`src/rtl/regfile_port_arbiter_pkg.sv`:
```
// Shared types and default sizes for the register-file port arbiter.
package regfile_port_arbiter_pkg;

  localparam int unsigned RF_AW    = 3;
  localparam int unsigned RF_DW    = 32;
  localparam int unsigned RF_DEPTH = 8;

  typedef enum logic [1:0] {
    StIdle   = 2'd0,
    StIssue  = 2'd1,
    StRdWait = 2'd2,
    StResp   = 2'd3
  } state_e;

  // Request payload at the default register-file geometry.
  typedef struct packed {
    logic             we;
    logic [RF_AW-1:0] addr;
    logic [RF_DW-1:0] wdata;
  } req_payload_t;

endpackage

```
`src/rtl/regfile_port_arbiter_rr_arbiter.sv`:
```
// Combinational round-robin picker: searches from i_last+1 (mod NUM_REQ) upwards.
module rr_arbiter
  import regfile_port_arbiter_pkg::*;
#(
  parameter int unsigned NUM_REQ = 3,
  parameter int unsigned IW      = (NUM_REQ > 1) ? $clog2(NUM_REQ) : 1
) (
  input  logic [NUM_REQ-1:0] i_req,
  input  logic [IW-1:0]      i_last,
  output logic [NUM_REQ-1:0] o_gnt_oh,
  output logic [IW-1:0]      o_idx,
  output logic               o_valid
);

  logic [IW-1:0] w_cand;

  // First requester found after the previous winner takes the grant.
  always_comb begin
    o_gnt_oh = '0;
    o_idx    = '0;
    o_valid  = 1'b0;
    w_cand   = '0;
    for (int unsigned k = 1; k <= NUM_REQ; k++) begin
      w_cand = IW'((32'(i_last) + k) % NUM_REQ);
      if (!o_valid && i_req[w_cand]) begin
        o_valid          = 1'b1;
        o_idx            = w_cand;
        o_gnt_oh[w_cand] = 1'b1;
      end
    end
  end

endmodule

```
`src/rtl/regfile_port_arbiter.sv`:
```
// Arbitrates NUM_REQ requesters onto a single register-file port, one access at a time.
module regfile_port_arbiter
  import regfile_port_arbiter_pkg::*;
#(
  parameter int unsigned NUM_REQ = 3,
  parameter int unsigned AW      = RF_AW,
  parameter int unsigned DW      = RF_DW
) (
  input  logic                  clk,
  input  logic                  rst_n,
  input  logic [NUM_REQ-1:0]    req,
  input  logic [NUM_REQ-1:0]    req_we,
  input  logic [NUM_REQ*AW-1:0] req_addr,
  input  logic [NUM_REQ*DW-1:0] req_wdata,
  output logic [NUM_REQ-1:0]    gnt,
  output logic [NUM_REQ-1:0]    rsp_valid,
  output logic [DW-1:0]         rsp_rdata,
  output logic                  rf_en,
  output logic                  rf_we,
  output logic [AW-1:0]         rf_addr,
  output logic [DW-1:0]         rf_wdata,
  input  logic [DW-1:0]         rf_rdata,
  output logic                  busy
);

  localparam int unsigned IW = (NUM_REQ > 1) ? $clog2(NUM_REQ) : 1;

  state_e             r_state, w_state_nxt;
  logic [IW-1:0]      r_last;
  logic [NUM_REQ-1:0] r_win_oh;
  logic               r_we;
  logic [AW-1:0]      r_addr;
  logic [DW-1:0]      r_wdata;
  logic [DW-1:0]      r_rdata;

  logic [NUM_REQ-1:0] w_win_oh;
  logic [IW-1:0]      w_win_idx;
  logic               w_win_valid;
  logic               w_accept;

  rr_arbiter #(
    .NUM_REQ (NUM_REQ),
    .IW      (IW)
  ) u_rr_arbiter (
    .i_req    (req),
    .i_last   (r_last),
    .o_gnt_oh (w_win_oh),
    .o_idx    (w_win_idx),
    .o_valid  (w_win_valid)
  );

  assign w_accept = (r_state == StIdle) && w_win_valid;

  // FSM state register.
  always_ff @(posedge clk or negedge rst_n) begin
    if (!rst_n) begin
      r_state <= StIdle;
    end else begin
      r_state <= w_state_nxt;
    end
  end

  // Next-state: writes finish after ISSUE, reads go through RD_WAIT and RESP.
  always_comb begin
    w_state_nxt = r_state;
    unique case (r_state)
      StIdle:   if (w_win_valid) w_state_nxt = StIssue;
      StIssue:  w_state_nxt = r_we ? StIdle : StRdWait;
      StRdWait: w_state_nxt = StResp;
      StResp:   w_state_nxt = StIdle;
      default:  w_state_nxt = StIdle;
    endcase
  end

  // Latch winner and payload on accept; capture read data in RD_WAIT.
  always_ff @(posedge clk or negedge rst_n) begin
    if (!rst_n) begin
      r_last   <= IW'(NUM_REQ - 1);
      r_win_oh <= '0;
      r_we     <= 1'b0;
      r_addr   <= '0;
      r_wdata  <= '0;
      r_rdata  <= '0;
    end else begin
      if (w_accept) begin
        r_last   <= w_win_idx;
        r_win_oh <= w_win_oh;
        r_we     <= req_we[w_win_idx];
        r_addr   <= req_addr[w_win_idx*AW +: AW];
        r_wdata  <= req_wdata[w_win_idx*DW +: DW];
      end
      if (r_state == StRdWait) begin
        r_rdata <= rf_rdata;
      end
    end
  end

  // Outputs are pure state decodes, so reset zeroes them immediately.
  always_comb begin
    gnt       = '0;
    rsp_valid = '0;
    rsp_rdata = '0;
    rf_en     = 1'b0;
    rf_we     = 1'b0;
    rf_addr   = '0;
    rf_wdata  = '0;
    busy      = (r_state != StIdle);
    unique case (r_state)
      StIssue: begin
        gnt      = r_win_oh;
        rf_en    = 1'b1;
        rf_we    = r_we;
        rf_addr  = r_addr;
        rf_wdata = r_wdata;
      end
      StResp: begin
        rsp_valid = r_win_oh;
        rsp_rdata = r_rdata;
      end
      default: ;
    endcase
  end

endmodule

```
`config.mk`:
```
export PLATFORM = ihp-sg13g2
export DESIGN_NAME = regfile_port_arbiter
export DESIGN_NICKNAME = d
export VERILOG_FILES = /design/src/rtl/regfile_port_arbiter_pkg.sv /design/src/rtl/regfile_port_arbiter_rr_arbiter.sv /design/src/rtl/regfile_port_arbiter.sv
export SDC_FILE = /design/constraint.sdc
export NUM_CORES = 1
export LEC_CHECK = 0
export BUFFER_PORTS_ARGS = -buffer_cell sg13g2_buf_2
export CAP_MARGIN = 20
export CORE_MARGIN = 20
export CORE_UTILIZATION = 52
export DETAILED_ROUTE_END_ITERATION = 10
export PLACE_DENSITY = 0.93
export SLEW_MARGIN = 5
export SYNTH_ARGS = -nofsm -noshare
export SYNTH_HDL_FRONTEND = slang
export SYNTH_SLANG_ARGS = --single-unit
```
`constraint.sdc`:
```
create_clock -name clk -period 2.35 [get_ports clk]
set_input_delay 0.47 -clock clk [delete_from_list [all_inputs] [get_ports clk]]
set_output_delay 0.47 -clock clk [all_outputs]
set_load 0.02 [all_outputs]
```
# After elaboration in Yosys (flattened, before gate mapping)
# Index checks and enable logic that the tools add are counted.
op_classes:
  addsub: 3
  reduce_logical: 10
  n_eq_ne: 4
  n_mux: 33
  n_mul: 1
  n_bitwise: 2
  div: 3
  magnitude_cmp: 7
  shift: 2
ops:
  columns: ["operator", "count"]
  rows:
  - ["remainder unit 32 x 2 -> 32 bit (second input constant)", 3]
  - ["indexed part select 96 x 8 -> 32 bit", 1]
  - ["2-to-1 mux 32 bit", 2]
  - ["2-to-1 mux 3 bit", 6]
  - ["< comparator 2 x 3 -> 1 bit (second input constant)", 4]
  - ["2-to-1 mux 1 bit", 12]
  - ["2-to-1 mux 2 bit", 5]
  - ["indexed part select 9 x 5 -> 3 bit", 1]
  - ["binary-select mux 1 bit (select 2 bit)", 4]
  - ["case mux 2 bit (4 select lines)", 1]
  - ["adder 2 x 2 -> 3 bit (second input constant)", 2]
  - ["demux 1 bit (select 2 bit)", 3]
  - ["greater-or-equal comparator 2 x 1 -> 1 bit (second input constant)", 3]
  - ["logical AND 1 bit", 6]
  - ["OR 3 bit", 2]
  - ["== test 2 bit (second input constant)", 2]
  - ["multiplier 2 x 2 -> 4 bit (second input constant)", 1]
  - ["adder 2 x 1 -> 3 bit (second input constant)", 1]
  - ["== test 2 x 1 -> 1 bit (second input constant)", 1]
  - ["logical NOT 1 bit", 2]
  - ["logical NOT 2 bit", 1]
  - ["!= test 2 bit (second input constant)", 1]
  - ["nonzero test 2 bit", 1]
totals:
  rom_bits: 0
  input_bits: 145
  latchBits: 0
  n_memories: 0
  out_inout_bits: 76
  regBits: 75
  elab_cells: 72
  mem_bits_rw: 0

# Logic depth before layout (Yosys ltp)
# Gate-level depths: netlist of the first run.
logic_depth:
  depth_word: 13
  ltp_mapped: 9
  depth_no_buf: 5

# By module
# Synthesis of the first run repeated with hierarchy kept, for this count alone.
hier_totals:
  cells_unflattened: 396
  hier_area_um2: 7575.6
by_module_without_submodules:
  columns: ["module", "area_per_inst_um2", "cells_per_inst", "seq_area_each_um2", "instances"]
  rows:
  - ["regfile_port_arbiter", 7437.7, 380, 3674.2, 1]
  - ["rr_arbiter", 137.9, 16, 0.0, 1]

# Worst setup path before layout of the first run
# No wires, ideal clock.
synth_path:
  kind: "input to register"
  start: "input req[1]"
  end: "register r_wdata[18]"
  n_path_buf: 4
  cell_stages: 8
  setup_slack_ps: 979
  setup_time_ps: 119
  required_time_ps: 2231
  t_arrival_ps: 1252
  cell_sequence: "buf_4 o21ai_1 and3_1 buf_8 buf_16 buf_16 mux2_1 a21o_1"
synth_between:
  elab_chain_cells: 10
  word_cells_on_any_way: 18
  classes_between: "1 x shift; 12 x mux; 5 x reduce/logical"
synth_lines:
  columns: ["element", "line_no", "text"]
  rows:
  - ["start: declaration", "regfile_port_arbiter.sv:11", "input logic [NUM_REQ-1:0] req,"]
  - ["binary-select mux 1 bit (select 2 bit)", "regfile_port_arbiter_rr_arbiter.sv:25", "if (!o_valid && i_req[w_cand]) begin"]
  - ["2-to-1 mux 1 bit (implied by the code)", "regfile_port_arbiter_rr_arbiter.sv:25", null]
  - ["2-to-1 mux 1 bit", "regfile_port_arbiter_rr_arbiter.sv:25", null]
  - ["logical NOT 1 bit", "regfile_port_arbiter_rr_arbiter.sv:25", null]
  - ["logical AND 1 bit", "regfile_port_arbiter_rr_arbiter.sv:25", null]
  - ["2-to-1 mux 1 bit", "regfile_port_arbiter_rr_arbiter.sv:25", null]
  - ["logical NOT 1 bit", "regfile_port_arbiter_rr_arbiter.sv:25", null]
  - ["logical AND 1 bit", "regfile_port_arbiter_rr_arbiter.sv:25", null]
  - ["2-to-1 mux 2 bit / 2-to-1 mux 1 bit (equally long branches)", "regfile_port_arbiter_rr_arbiter.sv:25", null]
  - ["indexed part select 96 x 8 -> 32 bit / logical AND 1 bit (equally long branches)", "regfile_port_arbiter.sv:90, regfile_port_arbiter.sv:52", null]
  - ["end signal: assignment", "regfile_port_arbiter.sv:90", "r_wdata <= req_wdata[w_win_idx*DW +: DW];"]
  - ["end: declaration", "regfile_port_arbiter.sv:33", "logic [DW-1:0] r_wdata;"]
# Several ways; a longest one is shown, not always the timed one. The select of a mux whose other input is x is not followed.
# A chain may end at the register's enable or synchronous reset.

# Final worst setup path of the first run
layout_path:
  start: "register r_state[0]"
  end: "output rf_wdata[6]"
layout_between:
  elab_chain_cells: 2
layout_lines:
  columns: ["element", "line_no", "text"]
  rows:
  - ["start: declaration", "regfile_port_arbiter.sv:28", "state_e r_state, w_state_nxt;"]
  - ["start signal: assignment", "regfile_port_arbiter.sv:57", "r_state <= StIdle;"]
  - ["start signal: assignment", "regfile_port_arbiter.sv:59", "r_state <= w_state_nxt;"]
  - ["== test 2 x 1 -> 1 bit", "regfile_port_arbiter.sv:108", "unique case (r_state)"]
  - ["2-to-1 mux 32 bit", "regfile_port_arbiter.sv:108", null]
  - ["end: declaration", "regfile_port_arbiter.sv:21", "output logic [DW-1:0] rf_wdata,"]
# No other way between the ends.

==> impl_metrics.yaml, run 1 <==
finish:
  drive_gt1_share_pct: 36.8
  final_nets: 829
  syn_to_final_growth_pct: 30.1
  nFillCells: 663
  fin_cells: 688
  antennaDiodeCount: 0
die:
  dieArea_sq_mm: 0.0259
  die_h_um: 161
  start_util_pct: 53.9
  tapCellCount: 0
  die_x_um: 161
  core_sq_mm: 0.0141
  row_count: 31
  num_io_pins: 221
placed_design:
  pre_cts_ws_ns: 0.470
  dp_cells: 665
  gp_congestion: 0.621
  port_buffers: 220
  dp_hpwl_mm: 17.0
status:
  violations: "max-fanout violations"
  status: "finished with violations"
synthesis:
  postSynthCellCount: 426
  syn-num-nets: 571
  synth-compound-area-share_pct: 11.2
  seq_area_frac_synth_pct: 47.7
  synth.distinct_cells: 23
  syn_area_per_cell_sq_um: 17.9
  yosys_warnings: 1
  ys_ff_latch: 74
  synth-xor-area-share_pct: 0
  synthesis.area_sq_mm: 0.00761
  synth_comb_area_leader: "multiplexers"
  yosys.area_share.simple_pct: 14.8
  muxShareOfSynthArea_pct: 16.7
routing:
  metal2_length_mm: 11.7
  wirelength_mm: 20.2
  vias_per_cell: 5.71
  drt_first_pass_iters: 4
  wl_per_cell_um: 29.4
  drc: 0
  drtIter0Drc: 262
  ant_nets: 0
  metal4_length_um: 658
  via_count: 3930
  dr_wl_metal3_mm: 7.89
timing:
  tns_ns: 0
  drv_fanout: 1
  setup_ws_ns: 0.384
  skew_ns: 0.00393
  slew-limit-headroom_pct: 77.2
  worst_pin_slew_ns: 0.572
  min_period_over_period_pct: 83.7
  finalHoldViolations: 0
  finalSetupViolCount: 0
  fmax_mhz: 509
  slew_violations: 0
  rsz0062_at_grt: "false"
  period_minus_slack_ns: 1.97
critical_path:
  critPathKind: "flip-flop to primary output"
  path_cells: "nor2b_1, buf_1, buf_1, and2_1, buf_2"
  start_kind: "flip-flop"
  slowest_stage: "nor2b_1"
  cp.required_ns: 1.88
  crit_buf_inv: 3
  cp.arrival_ns: 1.50
  path_common_cell: "buf_1"
  max_stage_delay_ns: 0.28
  cp-end-kind: "primary output"
  cp_top_family: "buffers and inverters"
  path_max_fanout: 8
global_routing:
  metal2_usage_pct: 29.6
  antenna_found_initial: 0
  grt_pass1_vias: 3936
  grt.busiest_layer: "Metal2"
  grt_first_pass_wirelength_mm: 29.8
  gr-usage-metal3_pct: 14.0
  grtUsagemetal4_pct: 0.0526
  grt_overflow_total: 0
  grt_use_total_pct: 10.4
  grt_max_degree: 17
clocking:
  cts.sinks: 74
  clockBufferDepth: 2
  clk_latency_ns: 0.33
  cts_resized: 0
  root_buffer: "buf_4"
  tritoncts.num_buffers: 17
  cts_hold_buf: 0
  ctsHtreeMaxLevel: 4
  cts_tree: "done"
  postCtsSetupBuffers: 0
  clk_pin_slew_ns: 0.03
run:
  cap_violations: 0
power:
  irDropWorstVdd_mv: 6.34
  p_leak_nw: 342
  fin_total_pwr_mw: 5.84
  power_density_mw_per_mm2: 590
min_path:
  hold_path.class: "flip-flop to flip-flop"
[placed cells by master (no fill, tap or decap), drive strengths merged]
| cell type | n |
|---|---|
| nor3 | 1 |
| and2 | 75 |
| nor2b | 4 |
| a21oi | 1 |
| dfrbpq | 74 |
| nor2 | 3 |
| a21o | 37 |
| and3 | 1 |
| o21ai | 41 |
| nand2 | 42 |
| inv | 45 |
| buf | 289 |
| mux2 | 69 |
| nand2b | 2 |
| nand4 | 1 |
| nand3 | 1 |
| or2 | 2 |
[cell usage after synthesis]
cell type	count	area, sq um
buf_4	4	58.1
nor2b_2	1	12.7
buf_2	7	63.5
nor2_1	3	21.8
dfrbpq_1	74	3630
a21oi_1	1	9.07
a21o_1	37	470
nor2b_1	3	27.2
nand3_1	1	9.07
and3_1	1	12.7
buf_8	8	189
mux2_2	8	160
nand2_1	42	305
nand4_1	1	10.9
buf_16	3	136
nor3_1	1	9.07
buf_1	11	79.8
mux2_1	61	1110
inv_1	39	212
o21ai_1	41	372
nand2b_1	2	18.1
and2_1	75	680
or2_1	2	18.1
[worst paths after layout]
kind                             startpoint           to  slack (ns)  cells past startpoint
worst max-delay path             r_state[0]  rf_wdata[6]        0.38                      5
worst min-delay path            r_win_oh[0]  r_win_oh[0]        0.29                      2
worst max register to register    r_last[0]   r_wdata[4]        0.75                      7
worst min register to register  r_win_oh[0]  r_win_oh[0]        0.29                      2
max in group asynchronous             rst_n  r_wdata[16]        1.35                      4
min in group asynchronous             rst_n   r_rdata[2]        0.38                      1
[power breakdown]
group,switching [mW],total [mW],internal (mW)
clock,0.345,0.865,0.520
combinational,1.13,2.18,1.06
sequential,0.207,2.79,2.58
total,1.68,5.84,4.16
[state kept, by name (all words and copies together) (netlist names)]
signal,cells
r_we,1
r_last,2
r_state,2
r_win_oh,2
r_addr,3
r_rdata,32
r_wdata,32
[cell type report]
| cell class | count | area [sq um] | area share (%) |
|---|---|---|---|
| timing repair buffer | 272 | 2390 | 24.2 |
| clock buffer | 17 | 392 | 3.96 |
| inverter | 39 | 212 | 2.15 |
| multi-input combinational | 280 | 3240 | 32.8 |
| clock inverter | 6 | 32.7 | 0.330 |
| sequential | 74 | 3630 | 36.6 |
[layer usage]
metal / part of all wire (%) / vias to the layer above
Metal5: 0.030 / -
Metal4: 3.3 / 2
Metal3: 39 / 134
Metal2: 58 / 1828
Metal1: - / 1966
[tightest hold or removal path: stages (launching register included)]
cell and delay, ns:
dfrbpq_1 0.19, nand2_1 0.04, o21ai_1 0.04
[stage by stage]
step                      cell area [sq um]  hold WS (ns)  util, %
after floorplan                        7610         0.267        -
after CTS                              9900         0.297     70.1
after global placement                 9470         0.289     67.1
after detailed placement               9470         0.287     67.1
final                                  9900         0.295     70.1
after global routing                   9900         0.303     70.1
[kinds of logic (layout without fill, tap and decap cells)]
logic type / Yosys count / in the layout
flip-flops: 74 / 74
buffers and inverters: 72 / 334
AND/OR/NAND/NOR: 132 / 132
AO/OA/AOI/OAI: 79 / 79
multiplexers: 69 / 69
Note: power is estimated with default switching activity, not from simulation.
==> run 2, diff against run 1 <==
--- a/config.mk
+++ b/config.mk
@@ -5,12 +5,13 @@
 export SDC_FILE = /design/constraint.sdc
 export NUM_CORES = 1
 export LEC_CHECK = 0
+export ABC_AREA = 1
 export BUFFER_PORTS_ARGS = -buffer_cell sg13g2_buf_2
 export CAP_MARGIN = 20
 export CORE_MARGIN = 20
-export CORE_UTILIZATION = 52
+export CORE_UTILIZATION = 51
 export DETAILED_ROUTE_END_ITERATION = 10
-export PLACE_DENSITY = 0.93
+export PLACE_DENSITY = 0.89
 export SLEW_MARGIN = 5
 export SYNTH_ARGS = -nofsm -noshare
 export SYNTH_HDL_FRONTEND = slang
==> constraint.sdc (replaced) <==
create_clock -name clk -period 2 [get_ports clk]
set_input_delay 0.4 -clock clk [delete_from_list [all_inputs] [get_ports clk]]
set_output_delay 0.4 -clock clk [all_outputs]
set_load 0.02 [all_outputs]
==> impl_metrics.yaml, run 2 <==
timing:
  worst_pin_slew_ns: 0.270
  skew_ns: 0.00401
  tns_ns: 0
  period_minus_slack_ns: 1.73
  slew_violations: 0
  rsz0062_at_grt: "false"
  finalSetupViolCount: 0
  slew-limit-headroom_pct: 89.3
  finalHoldViolations: 0
  fmax_mhz: 577
  setup_ws_ns: 0.267
  min_period_over_period_pct: 86.6
  drv_fanout: 1
routing:
  metal4_length_um: 454
  wirelength_mm: 22.1
  dr_wl_metal3_mm: 10.7
  drc: 0
  metal2_length_mm: 11.0
  ant_nets: 0
  drt_first_pass_iters: 4
  via_count: 4666
  vias_per_cell: 5.20
  wl_per_cell_um: 24.6
  drtIter0Drc: 254
synthesis:
  synth_area_leaders: "dfrbpq_1, nor2b_1, nand3_1"
  ys_ff_latch: 74
  postSynthCellCount: 619
  seq_area_frac_synth_pct: 41.8
  synthesis.area_sq_mm: 0.00866
  syn_area_per_cell_sq_um: 14.0
  synth_top_area_share_pct: 41.8
  yosysTopAreaCell: "dfrbpq_1"
  syn-num-nets: 764
  synth-main-ff-cell: "dfrbpq_1"
  synth.distinct_cells: 23
  synthTopCellsByCount: "nor2b_1, inv_1, nand2_1, nand3_1, dfrbpq_1"
  yosysMostFrequentCell: "nor2b_1"
  yosys_warnings: 1
critical_path:
  path_cells: "inv_1, nor2_1, inv_1, buf_1, buf_1, nor2b_1, buf_2"
  crit_buf_inv: 5
  cp.arrival_ns: 1.33
  slowest_stage: "dfrbpq_1"
  cp.required_ns: 1.60
  crit_path_start: "r_state[0]"
  max_stage_delay_ns: 0.20
  cp_top_family: "buffers and inverters"
  critPathKind: "flip-flop to primary output"
  path_max_fanout: 8
  rr_startpoint: "r_last[1]"
  start_kind: "flip-flop"
  cp-end-kind: "primary output"
die:
  dieArea_sq_mm: 0.0290
  die_x_um: 170
  row_count: 33
  die_h_um: 170
  tapCellCount: 0
  start_util_pct: 53.4
  num_io_pins: 221
  core_sq_mm: 0.0162
global_routing:
  grt_first_pass_wirelength_mm: 33.4
  antenna_found_initial: 0
  grt_pass1_vias: 4947
  grt_overflow_total: 0
  grt_max_degree: 17
  grt_use_total_pct: 10.3
min_path:
  hold_path.class: "input pin to flip-flop"
  min_from: "rf_rdata[27]"
clocking:
  clk_latency_ns: 0.33
  cts_resized: 0
  cts.sinks: 74
  clockBufferDepth: 2
  ctsHtreeMaxLevel: 4
  root_buffer: "buf_4"
  clk_pin_slew_ns: 0.03
  tritoncts.num_buffers: 17
  cts_hold_buf: 0
  postCtsSetupBuffers: 0
  cts_tree: "done"
finish:
  reg_top3: "r_rdata x32, r_wdata x32, r_addr x3"
  register_area_sq_mm: 0.00363
  drive_gt1_share_pct: 30.6
  final_nets: 1039
  multiInputGateArea_sq_mm: 0.00399
  nFillCells: 825
  antennaDiodeCount: 0
  final_cell_mix: "buf_2, nor2b_1, inv_1"
  syn_to_final_growth_pct: 28.4
  mostFrequentLayoutCell: "buf_2"
status:
  status: "finished with violations"
  violations: "max-fanout violations"
power:
  p_leak_nw: 394
  irDropWorstVdd_mv: 10.9
  power_density_mw_per_mm2: 696
placed_design:
  pre_cts_ws_ns: 0.303
  port_buffers: 220
  gp_congestion: 0.596
  dp_hpwl_mm: 18.5
run:
  cap_violations: 0
-- run 2: power by group --
part	total [mW]	internal [mW]	switching, mW
logic	3.44	1.59	1.85
registers	3.30	3.04	0.251
clock network	1.01	0.611	0.403
-- run 2: per-stage QoR --
stage                     cells  util (%)  cell area (sq um)  hold slack (ns)  power, mW
after floorplan             619         -               8660            0.239       5.87
after global placement      875      66.0              10700            0.265       6.66
after detailed placement    875      66.0              10700            0.264       6.74
after CTS                   898      68.6              11100            0.242       7.78
after global routing        898      68.6              11100            0.227       8.22
final                       898      68.6              11100            0.260       7.75
-- run 2: kinds of logic after synthesis --
group / Yosys count / synth area share, %
AND/OR/NAND/NOR: 372 / 38.3
buffers and inverters: 132 / 12.1
flip-flops: 74 / 41.8
multiplexers: 32 / 6.70
AO/OA/AOI/OAI: 8 / 0.901
XOR/XNOR: 1 / 0.168
-- run 2: final timing paths --
check / slack (ns) / to / depth (start not counted)
hold reg to reg: 0.27 / r_state[0] / 1
setup / recovery: 0.27 / rf_wdata[10] / 7
hold / removal: 0.26 / r_rdata[27] / 2
max in group asynchronous: 1.13 / r_rdata[11] / 4
min in group asynchronous: 0.29 / r_rdata[29] / 1
setup reg to reg: 0.34 / r_wdata[21] / 11
-- run 2: metal layers --
metal   global-route usage, %  part of all wire [%]
Metal5                      0                0.0090
Metal4                      0                   2.1
Metal3                   17.4                    48
Metal2                   24.6                    50
-- run 2: cell type report --
type	instances	area share (%)
multi-input combinational	413	35.9
timing repair buffer	298	23.3
inverter	90	4.44
clock inverter	6	0.293
sequential	74	32.6
clock buffer	17	3.52
==> run 3, diff against run 2 <==
--- a/config.mk
+++ b/config.mk
@@ -7,12 +7,12 @@
 export LEC_CHECK = 0
 export ABC_AREA = 1
 export BUFFER_PORTS_ARGS = -buffer_cell sg13g2_buf_2
-export CAP_MARGIN = 20
 export CORE_MARGIN = 20
-export CORE_UTILIZATION = 51
+export CORE_UTILIZATION = 50
 export DETAILED_ROUTE_END_ITERATION = 10
-export PLACE_DENSITY = 0.89
+export PLACE_DENSITY = 0.88
 export SLEW_MARGIN = 5
 export SYNTH_ARGS = -nofsm -noshare
 export SYNTH_HDL_FRONTEND = slang
+export SYNTH_HIERARCHICAL = 1
 export SYNTH_SLANG_ARGS = --single-unit
==> impl_metrics.yaml, run 3 <==
timing:
  drv_fanout: 1
  finalHoldViolations: 0
  setup_ws_ns: 0.222
  tns_ns: 0
  slew-limit-headroom_pct: 89.7
  rsz0062_at_grt: "false"
  min_period_over_period_pct: 88.9
  fmax_mhz: 562
  skew_ns: 0.00445
  slew_violations: 0
  worst_pin_slew_ns: 0.258
  finalSetupViolCount: 0
  period_minus_slack_ns: 1.78
routing:
  ant_nets: 0
  wl_per_cell_um: 23.9
  drtIter0Drc: 220
  via_count: 4773
  drc: 0
  drt_first_pass_iters: 4
  wirelength_mm: 21.9
  metal2_length_mm: 10.6
  metal4_length_um: 635
  highest_layer: "Metal4"
  dr_wl_metal3_mm: 10.7
  vias_per_cell: 5.21
critical_path:
  cp.required_ns: 1.60
  start_kind: "flip-flop"
  cp-end-kind: "primary output"
  critPathKind: "flip-flop to primary output"
  path_max_fanout: 8
  cp.arrival_ns: 1.38
placed_design:
  dpl_cell_area_sq_mm: 0.0107
  pre_cts_ws_ns: 0.206
  port_buffers: 220
  gp_congestion: 0.622
  dp_hpwl_mm: 18.4
global_routing:
  grt_first_pass_wirelength_mm: 33.1
  grt_pass1_vias: 4950
  grt_max_degree: 17
  grt_overflow_total: 0
  antenna_found_initial: 0
  grt_use_total_pct: 10.1
power:
  p_sw_share_pct: 34.6
  power_frac_seq_pct: 39.7
  irDropWorstVdd_mv: 11.6
  clkPwrFrac_pct: 12.3
  intPower_mw: 5.38
  power_frac_comb_pct: 48.0
  p_sw_mw: 2.85
  p_leak_nw: 391
  power_density_mw_per_mm2: 741
finish:
  syn_to_final_growth_pct: 30.3
  reg_top3: "r_rdata x32, r_wdata x32"
  final_cell_mix: "buf_2, nor2_1, nand2_1"
  drive_gt1_share_pct: 28.7
  register_area_sq_mm: 0.00367
  mostFrequentLayoutCell: "buf_2"
  final_nets: 1059
  final_area_sq_mm: 0.0111
  multiInputGateArea_sq_mm: 0.00396
  antennaDiodeCount: 0
  nFillCells: 836
run:
  cap_violations: 0
die:
  core_sq_mm: 0.0162
  row_count: 33
  die_h_um: 171
  num_io_pins: 221
  dieArea_sq_mm: 0.0291
  start_util_pct: 52.6
  tapCellCount: 0
  die_x_um: 171
clocking:
  root_buffer: "buf_4"
  ctsHtreeMaxLevel: 4
  postCtsSetupBuffers: 0
  cts_hold_buf: 0
  cts_tree: "done"
  clockBufferDepth: 2
  cts.sinks: 75
  clk_latency_ns: 0.33
  clk_pin_slew_ns: 0.03
  cts_resized: 0
  tritoncts.num_buffers: 17
synthesis:
  synth_area_leaders: "dfrbpq_1, nor2_1, nand2_1"
  syn_area_per_cell_sq_um: 13.3
  yosysMostFrequentCell: "nor2_1"
  ys_ff_latch: 75
  seq_area_frac_synth_pct: 43.1
  synthTopCellsByCount: "nor2_1, nand2_1, dfrbpq_1, inv_1, nor2b_1"
  synth_top_area_share_pct: 43.1
  syn-num-nets: 787
  yosys_warnings: 4
  muxShareOfSynthArea_pct: 6.81
  yosys.area_share.simple_pct: 31.8
  yosysTopAreaCell: "dfrbpq_1"
  synth.distinct_cells: 20
  postSynthCellCount: 642
  synth-compound-area-share_pct: 7.55
  synth-main-ff-cell: "dfrbpq_1"
  synthesis.area_sq_mm: 0.00853
  synth_comb_area_leader: "simple AND/OR/NAND/NOR gates"
  synth-xor-area-share_pct: 0.340
min_path:
  hold_path.class: "input pin to flip-flop"
status:
  status: "finished with violations"
  violations: "max-fanout violations"
run 3: cell types whose count changed after synthesis, sizes merged, moves of 27 or more:
cell and change:
a21oi +34, nand2b -27, nand3 -45, nor2 +114, nor2b -51, nor3 -39
o21ai +29
run 3: area by class of cell:
type | instances | share of cell area [%]
Multi-Input combinational cell | 450 | 35.7
Clock buffer | 17 | 3.53
Timing Repair Buffer | 296 | 23.8
Inverter | 74 | 3.67
Sequential cell | 75 | 33.1
Clock inverter | 5 | 0.245
run 3: cells by family after synthesis:
| family | after synthesis |
|---|---|
| buffers and inverters | 117 |
| DFF | 75 |
| muxes | 32 |
| and+or+nand+nor | 345 |
| xor gates and xnor gates | 2 |
| AOI/OAI and AO/OA | 71 |
run 3: through the flow:
stage	util [%]	hold WS [ns]	power, mW	std cells
3_3_place_gp	65.9	0.263	7.11	895
4_1_cts	68.5	0.246	8.26	917
3_5_place_dp	65.9	0.277	7.22	895
2_1_floorplan	-	0.259	6.04	642
6_report	68.5	0.265	8.23	917
5_1_grt	68.5	0.231	8.79	917
run 3: worst max-delay path, cell delays in order (launching register included):
cell	delay, ns
dfrbpq_1	0.22
inv_1	0.06
nor2_1	0.08
inv_1	0.13
buf_1	0.17
buf_1	0.17
nor2_1	0.10
buf_2	0.12
run 3: power by group through the flow:
stage	clock (mW)	sequential [mW]	combinational [mW]
finish	1.01	3.27	3.95
global route	1.09	3.32	4.39
CTS	1.03	3.27	3.96
detailed placement	0	3.29	3.93
global placement	0	3.26	3.85
floorplan	0	3.23	2.81
run 3: routing by layer:
layer / track usage, % / up-vias
Metal1: - / 2588
Metal2: 23.5 / 2077
Metal3: 17.4 / 108
Metal4: 0.284 / 0
Metal5: 0 / -
run 3: path summary, 6_finish.rpt:
check	startpoint	endpoint	slack (ns)	cells past startpoint
worst max-delay path	r_state[0]	rf_wdata[12]	0.22	7
worst min-delay path	rf_rdata[0]	r_rdata[0]	0.26	2
worst max register to register	r_last[1]	r_wdata[14]	0.28	12
worst min register to register	r_we	r_state[1]	0.28	1
max in group asynchronous	rst_n	r_rdata[13]	1.18	3
min in group asynchronous	rst_n	r_wdata[26]	0.30	1
